==> src/rtl/adc_pulse_emulator.sv <==
// Synthetic ADC sample source: negative-going pulses on a baseline.
// Linear rise, exponential decay, manual or periodic auto-trigger.
module adc_pulse_emulator #(
  parameter int DIV_W = 8,
  parameter int PER_W = 24
) (
  input  logic             clk,
  input  logic             rst,
  input  logic             enable,
  input  logic [DIV_W-1:0] clk_div,
  input  logic [15:0]      baseline,
  input  logic [15:0]      amplitude,
  input  logic [15:0]      rise_step,
  input  logic [3:0]       decay_shift,
  input  logic [PER_W-1:0] period,
  input  logic             trigger,
  output logic [15:0]      D_out,
  output logic             ADC_clk_out,
  output logic             ADC_OF,
  output logic             pulse_start,
  output logic             busy,
  output logic [7:0]       missed_cnt
);

  typedef enum logic [1:0] {
    ST_IDLE  = 2'd0,
    ST_RISE  = 2'd1,
    ST_DECAY = 2'd2
  } state_t;

  logic [DIV_W-1:0] r_div_cnt;
  logic [PER_W-1:0] r_per_cnt;
  logic [15:0]      r_level;
  logic             r_pending;
  state_t           r_state;

  logic             w_tick;
  logic             w_per_last;
  logic             w_per_wrap;
  logic             w_trig;
  logic [16:0]      w_sum;
  logic [15:0]      w_first_lvl;
  logic [15:0]      w_rise_lvl;
  logic [15:0]      w_dec_raw;
  logic [15:0]      w_dec;
  logic [15:0]      w_decay_lvl;
  state_t           w_state_nxt;
  logic [15:0]      w_level_nxt;
  logic             w_start;
  logic             w_miss;
  logic signed [17:0] w_diff;
  logic             w_pos_of;
  logic             w_neg_of;
  logic             w_of;
  logic [15:0]      w_dsat;

  assign w_tick = enable && (r_div_cnt == clk_div);

  assign w_per_last = (period != '0) &&
                      (r_per_cnt == period - PER_W'(1));
  assign w_per_wrap = (period == '0) ||
                      (r_per_cnt >= period - PER_W'(1));

  assign w_trig = r_pending || trigger || w_per_last;

  assign w_sum = {1'b0, r_level} + {1'b0, rise_step};
  assign w_rise_lvl = (w_sum > {1'b0, amplitude}) ?
                      amplitude : w_sum[15:0];
  assign w_first_lvl = (rise_step > amplitude) ?
                       amplitude : rise_step;

  assign w_dec_raw = r_level >> decay_shift;
  assign w_dec = (w_dec_raw == 16'd0) ? 16'd1 : w_dec_raw;
  assign w_decay_lvl = (w_dec >= r_level) ?
                       16'd0 : r_level - w_dec;

  // Next envelope level and state for the current tick
  always_comb begin
    w_state_nxt = r_state;
    w_level_nxt = r_level;
    w_start     = 1'b0;
    w_miss      = 1'b0;
    case (r_state)
      ST_IDLE: begin
        w_level_nxt = 16'd0;
        if (w_trig && (amplitude != 16'd0)) begin
          w_level_nxt = w_first_lvl;
          w_start     = 1'b1;
          w_state_nxt = (w_first_lvl == amplitude) ?
                        ST_DECAY : ST_RISE;
        end
      end
      ST_RISE: begin
        w_miss      = w_trig;
        w_level_nxt = w_rise_lvl;
        if (w_rise_lvl == amplitude) begin
          w_state_nxt = (w_rise_lvl == 16'd0) ?
                        ST_IDLE : ST_DECAY;
        end
      end
      ST_DECAY: begin
        w_miss      = w_trig;
        w_level_nxt = w_decay_lvl;
        if (w_decay_lvl == 16'd0) begin
          w_state_nxt = ST_IDLE;
        end
      end
      default: begin
        w_state_nxt = ST_IDLE;
        w_level_nxt = 16'd0;
      end
    endcase
  end

  assign w_diff = $signed({{2{baseline[15]}}, baseline}) -
                  $signed({2'b00, w_level_nxt});

  assign w_pos_of = ~w_diff[17] & (w_diff[16] | w_diff[15]);
  assign w_neg_of = w_diff[17] & ~(w_diff[16] & w_diff[15]);
  assign w_of     = w_pos_of | w_neg_of;
  assign w_dsat   = w_pos_of ? 16'h7FFF :
                    w_neg_of ? 16'h8000 :
                    w_diff[15:0];

  // Sample divider, auto-trigger period counter, trigger latch
  always_ff @(posedge clk) begin
    if (rst) begin
      r_div_cnt <= '0;
      r_per_cnt <= '0;
      r_pending <= 1'b0;
    end else if (!enable) begin
      r_div_cnt <= '0;
      r_pending <= 1'b0;
    end else if (w_tick) begin
      r_div_cnt <= '0;
      r_pending <= 1'b0;
      r_per_cnt <= w_per_wrap ? '0 : r_per_cnt + PER_W'(1);
    end else begin
      r_div_cnt <= r_div_cnt + DIV_W'(1);
      if (trigger) begin
        r_pending <= 1'b1;
      end
    end
  end

  // Pulse FSM with registered sample, strobe and status outputs
  always_ff @(posedge clk) begin
    if (rst) begin
      r_state     <= ST_IDLE;
      r_level     <= 16'd0;
      D_out       <= 16'd0;
      ADC_clk_out <= 1'b0;
      ADC_OF      <= 1'b0;
      pulse_start <= 1'b0;
      busy        <= 1'b0;
      missed_cnt  <= 8'd0;
    end else if (!enable) begin
      r_state     <= ST_IDLE;
      r_level     <= 16'd0;
      ADC_clk_out <= 1'b0;
      pulse_start <= 1'b0;
      busy        <= 1'b0;
    end else if (w_tick) begin
      r_state     <= w_state_nxt;
      r_level     <= w_level_nxt;
      D_out       <= w_dsat;
      ADC_OF      <= w_of;
      ADC_clk_out <= 1'b1;
      pulse_start <= w_start;
      busy        <= (w_state_nxt != ST_IDLE);
      if (w_miss && (missed_cnt != 8'hFF)) begin
        missed_cnt <= missed_cnt + 8'd1;
      end
    end else begin
      ADC_clk_out <= 1'b0;
      pulse_start <= 1'b0;
    end
  end

endmodule

==> config.mk <==
export PLATFORM = asap7
export DESIGN_NAME = adc_pulse_emulator
export DESIGN_NICKNAME = d
export VERILOG_FILES = /design/src/rtl/adc_pulse_emulator.sv
export SDC_FILE = /design/constraint.sdc
export NUM_CORES = 1
export LEC_CHECK = 0
export ABC_CLOCK_PERIOD_IN_PS = 1080
export CAP_MARGIN = 25
export CORE_UTILIZATION = 65
export CORNER = BC
export CTS_BUF_LIST = BUFx4_ASAP7_75t_R
export DETAILED_ROUTE_END_ITERATION = 16
export DONT_BUFFER_PORTS = 1
export PLACE_DENSITY = 0.84
export SLEW_MARGIN = 20
export SYNTH_ARGS = -nofsm -noshare
export SYNTH_HDL_FRONTEND = slang
export SYNTH_SLANG_ARGS = --single-unit
==> constraint.sdc <==
# times in ps, capacitances in fF
create_clock -name clk -period 1080 [get_ports clk]
set_input_delay 270 -clock clk [delete_from_list [all_inputs] [get_ports clk]]
set_output_delay 270 -clock clk [all_outputs]
set_load 1 [all_outputs]
; After elaboration in Yosys (flattened, before gate mapping)
; Index checks and enable logic that the tools add are counted.
[totals]
in_bits = 88
ff_bits = 79
out_inout_bits = 28
[classes]
reduce_logical = 21
n_addsub = 7
shifts = 1
eq_ne = 7
muxes = 18
n_bitwise = 10
magnitude_cmp = 4
[op_table]
columns = op, count
row1 = 16-bit two-way mux, 7
row2 = 16-bit logical NOT, 3
row3 = 16-bit case mux with 3 select lines, 1
row4 = 16-bit == test, 2
row5 = 24-bit by 1-bit adder with 24-bit output (second input constant), 1
row6 = 24-bit == test, 1
row7 = 24-bit greater-or-equal comparator, 1
row8 = 24-bit logical NOT, 1
row9 = 24-bit two-way mux, 1
row10 = 24-bit nonzero test, 1
row11 = 24-bit by 1-bit subtractor with 24-bit output (second input constant), 1
row12 = 16-bit by 17-bit subtractor with 18-bit output, 1
row13 = 16-bit by 16-bit adder with 17-bit output, 1
row14 = 17-bit by 16-bit > comparator with 1-bit output, 1
row15 = 8-bit by 1-bit adder with 8-bit output (second input constant), 2
row16 = 16-bit greater-or-equal comparator, 1
row17 = 16-bit > comparator, 1
row18 = 16-bit nonzero test, 1
row19 = 16-bit by 4-bit >> shifter with 16-bit output, 1
row20 = 16-bit subtractor, 1
row21 = 2-bit two-way mux, 5
row22 = 8-bit == test, 1
row23 = 8-bit != test (second input constant), 1
row24 = 2-bit case mux with 3 select lines, 1
row25 = 15 further kinds, 30

; Longest topological paths before layout
; Gate-level depths: netlist (run 1).
[depth]
ltp_word = 13
ltp_mapped = 30
mapped_depth_nobuf = 27

; Worst setup path before layout (run 1)
; OpenSTA, ideal clock, no wires.
[synth_timing]
path_type = input port to flip-flop
start = input port decay_shift[2]
end = register D_out[0]
slack_ps = 181.5
path_buffers = 4
required_time_ps = 1072.4
arrival_time_ps = 890.9
stages = 30
setup_ps = 7.6
path_cell_list = BUFx3 -> INVx1 -> BUFx2 -> AND2x2 -> AO222x2 -> NOR2x1 -> AND5x1 -> AND5x1 -> OR2x2 -> BUFx6f -> FAx1 -> INVx1 -> AND2x2 -> AO221x1 -> AO221x1 -> AO221x1 -> AOI21x1 -> AND2x2 -> AO221x1 -> BUFx2 -> FAx1 -> INVx1 -> FAx1 -> AND2x2 -> OA211x2 -> AO221x1 -> XNOR2x1 -> NAND2x1 -> OA211x2 -> AO22x2
[synth_between]
elab_chain_cells = 12
word_cells_on_any_way = 16
[synth_lines]
columns = item, line_no
row1 = start: declaration, 14  ; input logic [3:0] decay_shift,
row2 = 16-bit by 4-bit >> shifter with 16-bit output *, 72  ; assign w_dec_raw = r_level >> decay_shift;
row3 = 16-bit logical NOT, 73  ; assign w_dec = (w_dec_raw == 16'd0) ? 16'd1 : w_dec_raw;
row4 = 16-bit two-way mux *, 73
row5 = 16-bit subtractor or 16-bit greater-or-equal comparator (tied branches), "75, 74"
row6 = 16-bit two-way mux *, 74  ; assign w_decay_lvl = (w_dec >= r_level) ?
row7 = 16-bit case mux with 3 select lines *, 83  ; case (r_state)
row8 = named net w_level_nxt[1], 48  ; logic [15:0] w_level_nxt;
row9 = 16-bit by 17-bit subtractor with 18-bit output *, 115  ; assign w_diff = $signed({{2{baseline[15]}}, baseline}) -
row10 = 1-bit bitwise AND, 119  ; assign w_neg_of = w_diff[17] & ~(w_diff[16] & w_diff[15]);
row11 = 1-bit inverter, 119
row12 = 1-bit bitwise AND, 119
row13 = 16-bit two-way mux, 122  ; w_neg_of ? 16'h8000 :
row14 = 16-bit two-way mux *, 121  ; assign w_dsat = w_pos_of ? 16'h7FFF :
row15 = end signal: assignment, 166  ; D_out <= w_dsat;
row16 = end: declaration, 17  ; output logic [15:0] D_out,
; The timed path passes the listed nets; every way through them passes the cells marked *.
; A chain may end at the register's enable or synchronous reset.

; Final worst setup path (run 1)
[layout_timing]
start = input port decay_shift[1]
end = register D_out[1]
[layout_between]
elab_chain_cells = 12
word_cells_on_any_way = 16
[layout_lines]
columns = item, line_no
row1 = 16-bit by 4-bit >> shifter with 16-bit output *, 72
row2 = 16-bit logical NOT, 73
row3 = 16-bit two-way mux *, 73
row4 = 16-bit subtractor or 16-bit greater-or-equal comparator (tied branches), "75, 74"
row5 = 16-bit two-way mux *, 74
row6 = 16-bit case mux with 3 select lines *, 83
row7 = 16-bit by 17-bit subtractor with 18-bit output *, 115
row8 = 1-bit bitwise AND, 119
row9 = 1-bit inverter, 119
row10 = 1-bit bitwise AND, 119
row11 = 16-bit two-way mux, 122
row12 = 16-bit two-way mux *, 121
; Every way passes the cells marked *; elsewhere a longest branch is shown, timed or not.

==> out/results.md, run 1 <==
| Result | Reported |
| --- | --- |
| Result of the run | finished clean |
| Total clock sinks | 79 |
| Net count after synthesis | 1508 |
| Post_cts resized | 0 |
| Unrepaired setup endpoints after global routing | false |
| Crit Path Category | input port to register |
| Maximum level of the CTS H-tree | 3 |
| Number of global-route vias before repair | 11572 |
| P&R area growth vs syn | -1.04% |
| Highest-count cells in the layout ignoring fill and taps | INVx1_ASAP7_75t_R, NAND2x1_ASAP7_75t_R, AO21x1_ASAP7_75t_R |
| Number of placement rows | 58 |
| Total wire length after detailed routing | 3930 um |
| Global placement routability congestion | 0.631 |
| Routed len/inst | 2.68 um |
| Final Slew Violations | 0 |
| Post-layout utilization of the core | 65.8% |
| Worst hold path class | register to register |
| Arrival time of data at the critical path endpoint | 930 ps |
| Buffer levels on the longest clock path | 2 |
| Standard cell area after detailed placement | 162 um^2 |
| Die ar. | 322 um^2 |
| Slew HR | 60.7% |
| CORE AREA | 249 um^2 |
| Post-CTS Setup Bufs | 0 |
| Worst hold slack across all endpoints | 40.2 ps |
| Via-to-Cell Ratio | 9.17 |
| Final setup violating endpoints | 0 |
| Clock tree from TritonCTS | built |
| Clk root buf | BUFx4_ASAP7_75t_R |
| Worst path most repeated cell | AO221x1_ASAP7_75t_R |
| Detailed Place HPWL | 3190 um |
| Nets | 1440 |
| Share of cells above drive strength 1 | 36.2% |
| Yosys Warn Count | 1 |
| Setup TNS | 0 ps |
| Worst path required time | 1129 ps |
| Worst ir drop on vdd | 1.19 mV |
| Crit Path Max Fanout | 22 |
| Worst skew pair latency | 52 ps |
| Share of the yosys chip area belonging to registers | 13.9% |
| Effective utilization at floorplan | 66.5% |
| Synth Cell Area | 165 um^2 |
| Antenna diode count | 0 |
| Transition time at the pin with the least slew margin | 126 ps |
| Die boundary width | 18.0 um |
| Critical Path Source Type | input port |
| First-pass detailed-route iteration total | 5 |
| Number of placed cells counting well taps | 1452 |
| Leak pwr | 113 nW |
| Share of the cycle needed by the critical path after routing | 81.5% |
| Remaining antenna violation count after routing | 0 |
| Avg Inst Size Synth | 0.117 um^2 |
| Number of design rule violations left after detail routing | 0 |
| Leading cell type in the layout, fill and taps excluded | INVx1_ASAP7_75t_R |
| Post-route standard cell area excluding fillers | 164 um^2 |
| DRT iter0 DRCs | 411 |
| Number of buffers added to fix hold violations after cts | 0 |
| Area of the multi-input gates | 129 um^2 |
| Wire length of the first global-routing pass | 5980 um |
| FILL cells | 1321 |
| Total track usage | 14.3% |
| Sequential Area | 23.0 um^2 |
| Count of final hold-check violations | 0 |
| Total gr overflow | 0 |
| Most used flip-flop cell after synthesis | DFFHQNx1_ASAP7_75t_R |
| Delay of the slowest cell on the worst path | 45 ps |
| Pin count of the biggest net entering global routing | 39 |
| Clk_skew | 5.25 ps |
| Number of CTS-inserted buffers | 9 |
| Number of different library cells in the post-synthesis netlist | 55 |
| Synthesized netlist cell count | 1415 |
| Final min period | 881 ps |
| Port buffer count | 0 |
| Max-cap violation count | 0 |
| Clock-pin transition on the worst setup and hold timing paths | 24 ps |
| Slowest CP cell | OA211x2_ASAP7_75t_R |
| Post-Layout Cell Count | 1468 |
| Post-synth ARST share | 0% |
| Vias | 13463 |
| Achievable frequency | 1.14 GHz |
| Die Span Y | 18.0 um |
| Capturing element type of the critical path | register |
| Synthesis-stage register bit count | 79 |
| Power per cell area | 2020 mW/mm^2 |
| Num ports | 116 |
==> flip-flops by register name, indices dropped and copies added (netlist names) <==
signal	flops
r_per_cnt	24
D_out	16
r_level	16
missed_cnt	8
r_div_cnt	8
r_state	2
ADC_OF	1
ADC_clk_out	1
busy	1
pulse_start	1
r_pending	1
==> cells in the mapped netlist, types with 4 or more instances <==
library cell | number | area share [%]
AO21x1_ASAP7_75t_R | 102 | 5.4
AOI211x1_ASAP7_75t_R | 12 | 1.3
AO22x1_ASAP7_75t_R | 26 | 2.1
OA21x2_ASAP7_75t_R | 55 | 3.4
AND4x1_ASAP7_75t_R | 21 | 1.3
XNOR2x1_ASAP7_75t_R | 14 | 1.5
BUFx2_ASAP7_75t_R | 43 | 1.9
AO21x2_ASAP7_75t_R | 4 | 0.25
XOR2x2_ASAP7_75t_R | 36 | 3.5
AO211x2_ASAP7_75t_R | 5 | 0.71
FAx1_ASAP7_75t_R | 5 | 0.62
AO31x2_ASAP7_75t_R | 4 | 0.56
OAI22x1_ASAP7_75t_R | 16 | 1.4
AOI21x1_ASAP7_75t_R | 26 | 1.8
OR3x1_ASAP7_75t_R | 66 | 3.5
OA22x2_ASAP7_75t_R | 8 | 0.71
OR2x2_ASAP7_75t_R | 53 | 2.8
INVx2_ASAP7_75t_R | 8 | 0.28
AND2x2_ASAP7_75t_R | 79 | 4.2
MAJx2_ASAP7_75t_R | 30 | 2.4
AND5x1_ASAP7_75t_R | 7 | 0.49
AO222x2_ASAP7_75t_R | 7 | 0.74
OR3x2_ASAP7_75t_R | 4 | 0.25
XNOR2x2_ASAP7_75t_R | 80 | 7.8
NOR2x1_ASAP7_75t_R | 32 | 1.7
INVx1_ASAP7_75t_R | 117 | 3.1
AOI221x1_ASAP7_75t_R | 5 | 0.62
BUFx6f_ASAP7_75t_R | 13 | 1.1
AOI22x1_ASAP7_75t_R | 17 | 1.5
AO22x2_ASAP7_75t_R | 11 | 0.97
OR5x1_ASAP7_75t_R | 13 | 0.92
AO221x1_ASAP7_75t_R | 19 | 1.7
BUFx3_ASAP7_75t_R | 21 | 1.1
OA33x2_ASAP7_75t_R | 4 | 0.35
OR4x1_ASAP7_75t_R | 40 | 2.5
OA211x2_ASAP7_75t_R | 62 | 4.4
NAND3x1_ASAP7_75t_R | 7 | 0.68
NAND2x1_ASAP7_75t_R | 114 | 6.0
NOR3x1_ASAP7_75t_R | 13 | 1.3
OA31x2_ASAP7_75t_R | 7 | 0.93
AND3x1_ASAP7_75t_R | 70 | 3.7
OAI21x1_ASAP7_75t_R | 29 | 2.0
DFFHQNx1_ASAP7_75t_R | 79 | 14
AO32x1_ASAP7_75t_R | 10 | 0.71
==> cell type report <==
class                   instances  share of cell area [%]
clock buffers                   9                   0.561
clock inverters                 7                   0.731
inverters                     126                    3.46
multi-input cells            1130                    79.0
flip-flops and latches         79                    14.1
well taps                     116                    2.07
repair buffers                  1                  0.0891
==> cell families after synthesis <==
| family | Yosys count | synth area share, % |
|---|---|---|
| AO/OA/AOI/OAI | 434 | 32.1 |
| XOR/XNOR | 132 | 12.9 |
| adder cells (fa/ha/maj) | 35 | 3.00 |
| buffers and inverters | 206 | 7.87 |
| flip-flops | 79 | 13.9 |
| AND/OR/NAND/NOR | 529 | 30.2 |
==> metrics by stage <==
step	power (W)	worst slack, ps
floorplan	0.000257	181
global placement	0.000256	163
detailed placement	0.000258	153
CTS	0.000328	210
global route	0.000337	181
finish	0.000330	199
==> report_power, final <==
group	switching, W	total, W	internal [W]
Combinational	0.0000701	0.000145	0.0000747
Sequential	0.000000368	0.000110	0.000110
Clock	0.0000489	0.0000749	0.0000260
Total	0.000119	0.000330	0.000210
==> layer usage <==
layer,track usage [%],routed length [um],vias up
M7,0.0353,2,-
M4,5.48,647,148
M5,3.85,170,4
M6,0.0581,1,4
M3,27.5,1800,1180
M1,-,-,4967
M2,32.8,1310,7160
==> path summary, 6_finish.rpt <==
path                                      from         end  slack (ps)  cells after the start
worst min-delay path                r_state[0]  r_state[0]          40                      1
worst max register to register     r_level[12]    D_out[1]         336                     26
worst min register to register      r_state[0]  r_state[0]          40                      1
worst max-delay path            decay_shift[1]    D_out[1]         199                     26
==> worst max-delay path, delay by kind of cell <==
kind	cells	cell delay, ps
and+or+nand+nor	8	181
xor gates and xnor gates	1	22
AOI/OAI and AO/OA	11	313
adders and majority gates	3	73
buffers and inverters	3	62
No activity file was read; power rests on OpenSTA's default activity.
==> run 2, diff against run 1 <==
ABC_CLOCK_PERIOD_IN_PS = 805   (was 1080)
CORE_UTILIZATION = 60   (was 65)
PLACE_DENSITY = 0.81   (was 0.84)
clock period = 805 ps   (was 1080 ps; I/O delays follow)
==> out/results.md, run 2 (synthesized netlist as in run 1, its figures left out) <==
| Result | Reported | Change |
| --- | --- | --- |
| Result of the run | finished clean | unchanged |
| Achievable frequency | 1.30 GHz |  |
| Capturing element type of the critical path | register | unchanged |
| Total internal power | 0.000286 W | was 0.000210 W |
| Share of the cycle needed by the critical path after routing | 95.4% |  |
| Antenna diode count | 0 | unchanged |
| Count of buffer and inverter cells on the critical path | 3 | unchanged |
| Number of buffers added to fix hold violations after cts | 0 | unchanged |
| Clk_skew | 5.53 ps | was 5.25 ps |
| Critical Path Source Type | input port | unchanged |
| Detailed Place HPWL | 3240 um | was 3190 um |
| Total wire length after detailed routing | 3950 um | was 3930 um |
| First-pass detailed-route iteration total | 4 | was 5 |
| Post-layout utilization of the core | 60.9% | was 65.8% |
| P&R area growth vs syn | 0.273% | was -1.04% |
| Effective utilization at floorplan | 60.8% | was 66.5% |
| Count of final hold-check violations | 0 | unchanged |
| Num ports | 116 | unchanged |
| Setup ws final | 36.9 ps | was 199 ps |
| Max-cap violation count | 0 | unchanged |
| Worst path required time | 848 ps | was 1129 ps |
| Pin count of the biggest net entering global routing | 39 | unchanged |
| Delay of the slowest cell on the worst path | 44 ps | was 45 ps |
| Cell family with the largest share of critical-path delay | compound AO/OA/AOI/OAI gates | unchanged |
| NetSw | 0.000166 W | was 0.000119 W |
| DRT iter0 DRCs | 476 | was 411 |
| Placement Setup Slack | -11.0 ps | was 153 ps |
| Clk root buf | BUFx4_ASAP7_75t_R | unchanged |
| Number of placement rows | 61 | was 58 |
| Remaining antenna violation count after routing | 0 | unchanged |
| Clock-pin transition on the worst setup and hold timing paths | 23 ps | was 24 ps |
| Leading cell type in the layout, fill and taps excluded | INVx1_ASAP7_75t_R | unchanged |
| Vias | 13495 | was 13463 |
| Worst skew pair latency | 53 ps | was 52 ps |
| Power per cell area | 2720 mW/mm^2 | was 2020 mW/mm^2 |
| Worst ir drop on vdd | 2.34 mV | was 1.19 mV |
| Die boundary width | 18.6 um | was 18.0 um |
| Crit Path Max Fanout | 22 | unchanged |
| Die Span Y | 18.6 um | was 18.0 um |
| Top Registers | r_per_cnt (24), D_out (16), r_level (16) | unchanged |
| Global placement routability congestion | 0.671 | was 0.631 |
| Number of global-route vias before repair | 11785 | was 11572 |
| Logic pwr share | 44.1% | was 43.9% |
| Final min period | 768 ps |  |
| Routed len/inst | 2.64 um | was 2.68 um |
| Post_cts resized | 0 | unchanged |
| Worst hold path class | register to register | unchanged |
| Via-to-Cell Ratio | 9.03 | was 9.17 |
| Final Slew Violations | 0 | unchanged |
| Post-route standard cell area excluding fillers | 166 um^2 | was 164 um^2 |
| Post-CTS Setup Bufs | 0 | unchanged |
| Total clock sinks | 79 | unchanged |
| Number of design rule violations left after detail routing | 0 | unchanged |
| Largest register FFs | 24 | unchanged |
| Slew HR | 63.0% | was 60.7% |
| Standard cell area after detailed placement | 164 um^2 | was 162 um^2 |
| FILL cells | 1469 | was 1321 |
| Leak pwr | 115 nW | was 113 nW |
| Wire length of the first global-routing pass | 5990 um | was 5980 um |
| Buffer levels on the longest clock path | 2 | unchanged |
| Worst hold slack across all endpoints | 41.2 ps | was 40.2 ps |
| Share of cells above drive strength 1 | 37.4% | was 36.2% |
| Net Sw Frac | 36.7% | was 36.2% |
| Transition time at the pin with the least slew margin | 118 ps | was 126 ps |
| Setup TNS | 0 ps | unchanged |
| CORE AREA | 272 um^2 | was 249 um^2 |
| Crit Path Category | input port to register | unchanged |
| Nets | 1461 | was 1440 |
| Clock network power share | 23.2% | was 22.7% |
| Final setup violating endpoints | 0 | unchanged |
| Port buffer count | 0 | unchanged |
| Slowest CP cell | OA211x2_ASAP7_75t_R | unchanged |
| Total gr overflow | 0 | unchanged |
| Arrival time of data at the critical path endpoint | 811 ps | was 930 ps |
| Clock tree from TritonCTS | built | unchanged |
| Flop pwr share | 32.7% | was 33.4% |
| Largest register by flop count | r_per_cnt | unchanged |
| Total track usage | 13.4% | was 14.3% |
| Die ar. | 346 um^2 | was 322 um^2 |
| Highest-count cells in the layout ignoring fill and taps | INVx1_ASAP7_75t_R, NAND2x1_ASAP7_75t_R, AO21x1_ASAP7_75t_R | unchanged |
| Number of CTS-inserted buffers | 9 | unchanged |
| Maximum level of the CTS H-tree | 3 | unchanged |
| Unrepaired setup endpoints after global routing | false | unchanged |
| Worst path most repeated cell | AO221x1_ASAP7_75t_R | unchanged |
==> run 2: path summary, 6_finish.rpt <==
kind	startpoint	end	slack, ps	cells after the start
hold / removal	r_state[0]	r_state[0]	41	1
hold reg to reg	r_state[0]	r_state[0]	41	1
setup / recovery	decay_shift[1]	D_out[1]	37	26
setup reg to reg	r_level[12]	D_out[1]	111	26
==> run 2: per-stage QoR <==
stage | total power [W] | instances
after detailed placement | 0.000350 | 1479
after floorplan | 0.000345 | 1415
after global routing | 0.000461 | 1495
final | 0.000451 | 1495
after CTS | 0.000449 | 1495
after global placement | 0.000348 | 1478
==> run 2: power by group through the flow <==
| stage | registers (W) | clock network [W] | logic, W |
|---|---|---|---|
| after floorplan | 0.000154 | 0 | 0.000192 |
| after CTS | 0.000148 | 0.000105 | 0.000197 |
| after detailed placement | 0.000154 | 0 | 0.000196 |
| after global routing | 0.000148 | 0.000109 | 0.000204 |
| final | 0.000148 | 0.000105 | 0.000199 |
| after global placement | 0.000154 | 0 | 0.000194 |
==> run 2: metal layers <==
layer / vias up / routed length, um / GRT usage (%)
M1: 5007 / - / -
M2: 7194 / 1350 / 30.1
M3: 1130 / 1830 / 26.7
M4: 158 / 605 / 5.20
M5: 6 / 163 / 3.31
M6: 0 / 1 / 0
M7: - / 0 / 0
==> run 2: layout make-up <==
type / instances / area [um^2] / area share, %
clock buffer: 9 / 0.919 / 0.554
clock inverter: 7 / 1.18 / 0.712
inverter: 126 / 5.66 / 3.41
multi-input combinational: 1130 / 129 / 78.1
sequential: 79 / 23.0 / 13.9
tap: 122 / 3.56 / 2.15
timing repair buffer: 22 / 2.04 / 1.23
==> run 3, diff against run 2 <==
BUFFER_PORTS_ARGS = -buffer_cell BUFx2_ASAP7_75t_R   (was not set)
CORE_UTILIZATION = 56   (was 60)
CTS_CLUSTER_DIAMETER = 30   (was not set)
DONT_BUFFER_PORTS = not set   (was 1)
PLACE_DENSITY = 0.8   (was 0.81)
==> out/results.md, run 3 (synthesized netlist as in run 1, its figures left out) <==
| Result | Reported | Change |
| --- | --- | --- |
| P&R area growth vs syn | 7.28% | was 0.273% |
| Post-CTS Setup Bufs | 0 | unchanged |
| Final min period | 761 ps | was 768 ps |
| Clk_skew | 4.53 ps | was 5.53 ps |
| Effective utilization at floorplan | 56.8% | was 60.8% |
| Die boundary width | 19.2 um | was 18.6 um |
| Number of design rule violations left after detail routing | 0 | unchanged |
| Post_cts resized | 0 | unchanged |
| Worst path most repeated cell | AO221x1_ASAP7_75t_R | unchanged |
| Share of cells above drive strength 1 | 43.5% | was 37.4% |
| Cell family with the largest share of critical-path delay | compound AO/OA/AOI/OAI gates | unchanged |
| CORE AREA | 291 um^2 | was 272 um^2 |
| Total track usage | 13.3% | was 13.4% |
| First-pass detailed-route iteration total | 4 | unchanged |
| Slew HR | 65.6% | was 63.0% |
| Stages on the worst setup path | 27 | was 26 |
| DRT iter0 DRCs | 451 | was 476 |
| Leak pwr | 124 nW | was 115 nW |
| Worst ir drop on vdd | 1.31 mV | was 2.34 mV |
| Detailed Place HPWL | 3400 um | was 3240 um |
| Achievable frequency | 1.31 GHz | was 1.30 GHz |
| Num ports | 116 | unchanged |
| Max-cap violation count | 0 | unchanged |
| Total gr overflow | 0 | unchanged |
| Buffer levels on the longest clock path | 2 | unchanged |
| Largest register FFs | 24 | unchanged |
| Amount of wire on M4 after detailed routing | 564 um | was 605 um |
| Count of buffer and inverter cells on the critical path | 4 | was 3 |
| Slowest CP cell | OA211x2_ASAP7_75t_R | unchanged |
| Total wire length after detailed routing | 4140 um | was 3950 um |
| Leading cell type in the layout, fill and taps excluded | INVx1_ASAP7_75t_R | unchanged |
| Final Slew Violations | 0 | unchanged |
| Capturing element type of the critical path | register | unchanged |
| Maximum level of the CTS H-tree | 3 | unchanged |
| Share of the cycle needed by the critical path after routing | 94.5% | was 95.4% |
| Delay of the slowest cell on the worst path | 43 ps | was 44 ps |
| Standard cell area after detailed placement | 175 um^2 | was 164 um^2 |
| Nets | 1609 | was 1461 |
| Highest-count cells in the layout ignoring fill and taps | INVx1_ASAP7_75t_R, BUFx2_ASAP7_75t_R, NAND2x1_ASAP7_75t_R | was INVx1_ASAP7_75t_R, NAND2x1_ASAP7_75t_R, AO21x1_ASAP7_75t_R |
| Via-to-Cell Ratio | 8.57 | was 9.03 |
| Transition time at the pin with the least slew margin | 110 ps | was 118 ps |
| Crit Path Category | input port to register | unchanged |
| Number of buffers added to fix hold violations after cts | 0 | unchanged |
| Final setup violating endpoints | 0 | unchanged |
| Setup TNS | 0 ps | unchanged |
| M2 WL | 1440 um | was 1350 um |
| Die ar. | 368 um^2 | was 346 um^2 |
| Largest register by flop count | r_per_cnt | unchanged |
| Die Span Y | 19.2 um | was 18.6 um |
| Port buffer count | 115 | was 0 |
| Critical Path Source Type | input port | unchanged |
| Clock tree from TritonCTS | built | unchanged |
| Antenna diode count | 0 | unchanged |
| Worst hold path class | register to register | unchanged |
| Wire length of the first global-routing pass | 6310 um | was 5990 um |
| Result of the run | finished clean | unchanged |
| Vias | 14118 | was 13495 |
| Top Registers | r_per_cnt (24), D_out (16), r_level (16) | unchanged |
| Global placement routability congestion | 0.656 | was 0.671 |
| Clock-pin transition on the worst setup and hold timing paths | 22 ps | was 23 ps |
| Detail Route M3 WL | 2020 um | was 1830 um |
| Worst skew pair latency | 51 ps | was 53 ps |
| Clk root buf | BUFx4_ASAP7_75t_R | unchanged |
| Crit Path Max Fanout | 11 | was 22 |
| Arrival time of data at the critical path endpoint | 808 ps | was 811 ps |
| Total clock sinks | 79 | unchanged |
| Number of global-route vias before repair | 12525 | was 11785 |
| Number of placement rows | 63 | was 61 |
| Number of CTS-inserted buffers | 9 | unchanged |
| Power per cell area | 2690 mW/mm^2 | was 2720 mW/mm^2 |
| Number of cells traversed by the worst hold path | 1 | unchanged |
| Remaining antenna violation count after routing | 0 | unchanged |
| Worst path required time | 853 ps | was 848 ps |
| Unrepaired setup endpoints after global routing | false | unchanged |
| Routed len/inst | 2.51 um | was 2.64 um |
| Worst hold slack across all endpoints | 40.9 ps | was 41.2 ps |
| Count of final hold-check violations | 0 | unchanged |
| Post-route standard cell area excluding fillers | 177 um^2 | was 166 um^2 |
| Post-layout utilization of the core | 60.9% | about the same |
| Pin count of the biggest net entering global routing | 22 | was 39 |
| Number of cells traversed by the worst register-to-register path | 26 | unchanged |
[run 3: layout make-up]
cell class              count  area, um^2
multi-input cells        1130         129
fillers                  1599         114
flip-flops and latches     79        23.0
repair buffers            170        13.5
inverters                 126        5.66
well taps                 126        3.67
clock inverters             7        1.18
clock buffers               9       0.919
[run 3: worst paths after layout]
path	startpoint	to	slack, ps
setup / recovery	decay_shift[1]	D_out[2]	44
hold / removal	r_state[0]	r_state[0]	41
setup reg to reg	r_level[10]	D_out[2]	133
hold reg to reg	r_state[0]	r_state[0]	41
[run 3: power by group]
group	internal, W	leakage [nW]	switching, W
sequential	0.000147	13.0	0.000000487
combinational	0.000117	110	0.000114
clock	0.0000346	1.31	0.0000644
total	0.000298	124	0.000179
[run 3: per-stage QoR]
stage,setup WS [ps],power (W),cells
floorplan,-20.9,0.000345,1415
global placement,2.04,0.000379,1630
finish,44.1,0.000477,1647
CTS,51.8,0.000475,1647
detailed placement,-5.51,0.000382,1631
global route,28.6,0.000489,1647
[run 3: routing by layer]
metal  vias up  track usage, %  share of wire (%)
M1        5301               -                  -
M2        7577            30.9                 35
M3        1123            27.7                 49
M4         115            3.24                 14
M5           2            2.71                2.7
M6           0               0              0.072
M7           -               0                  0
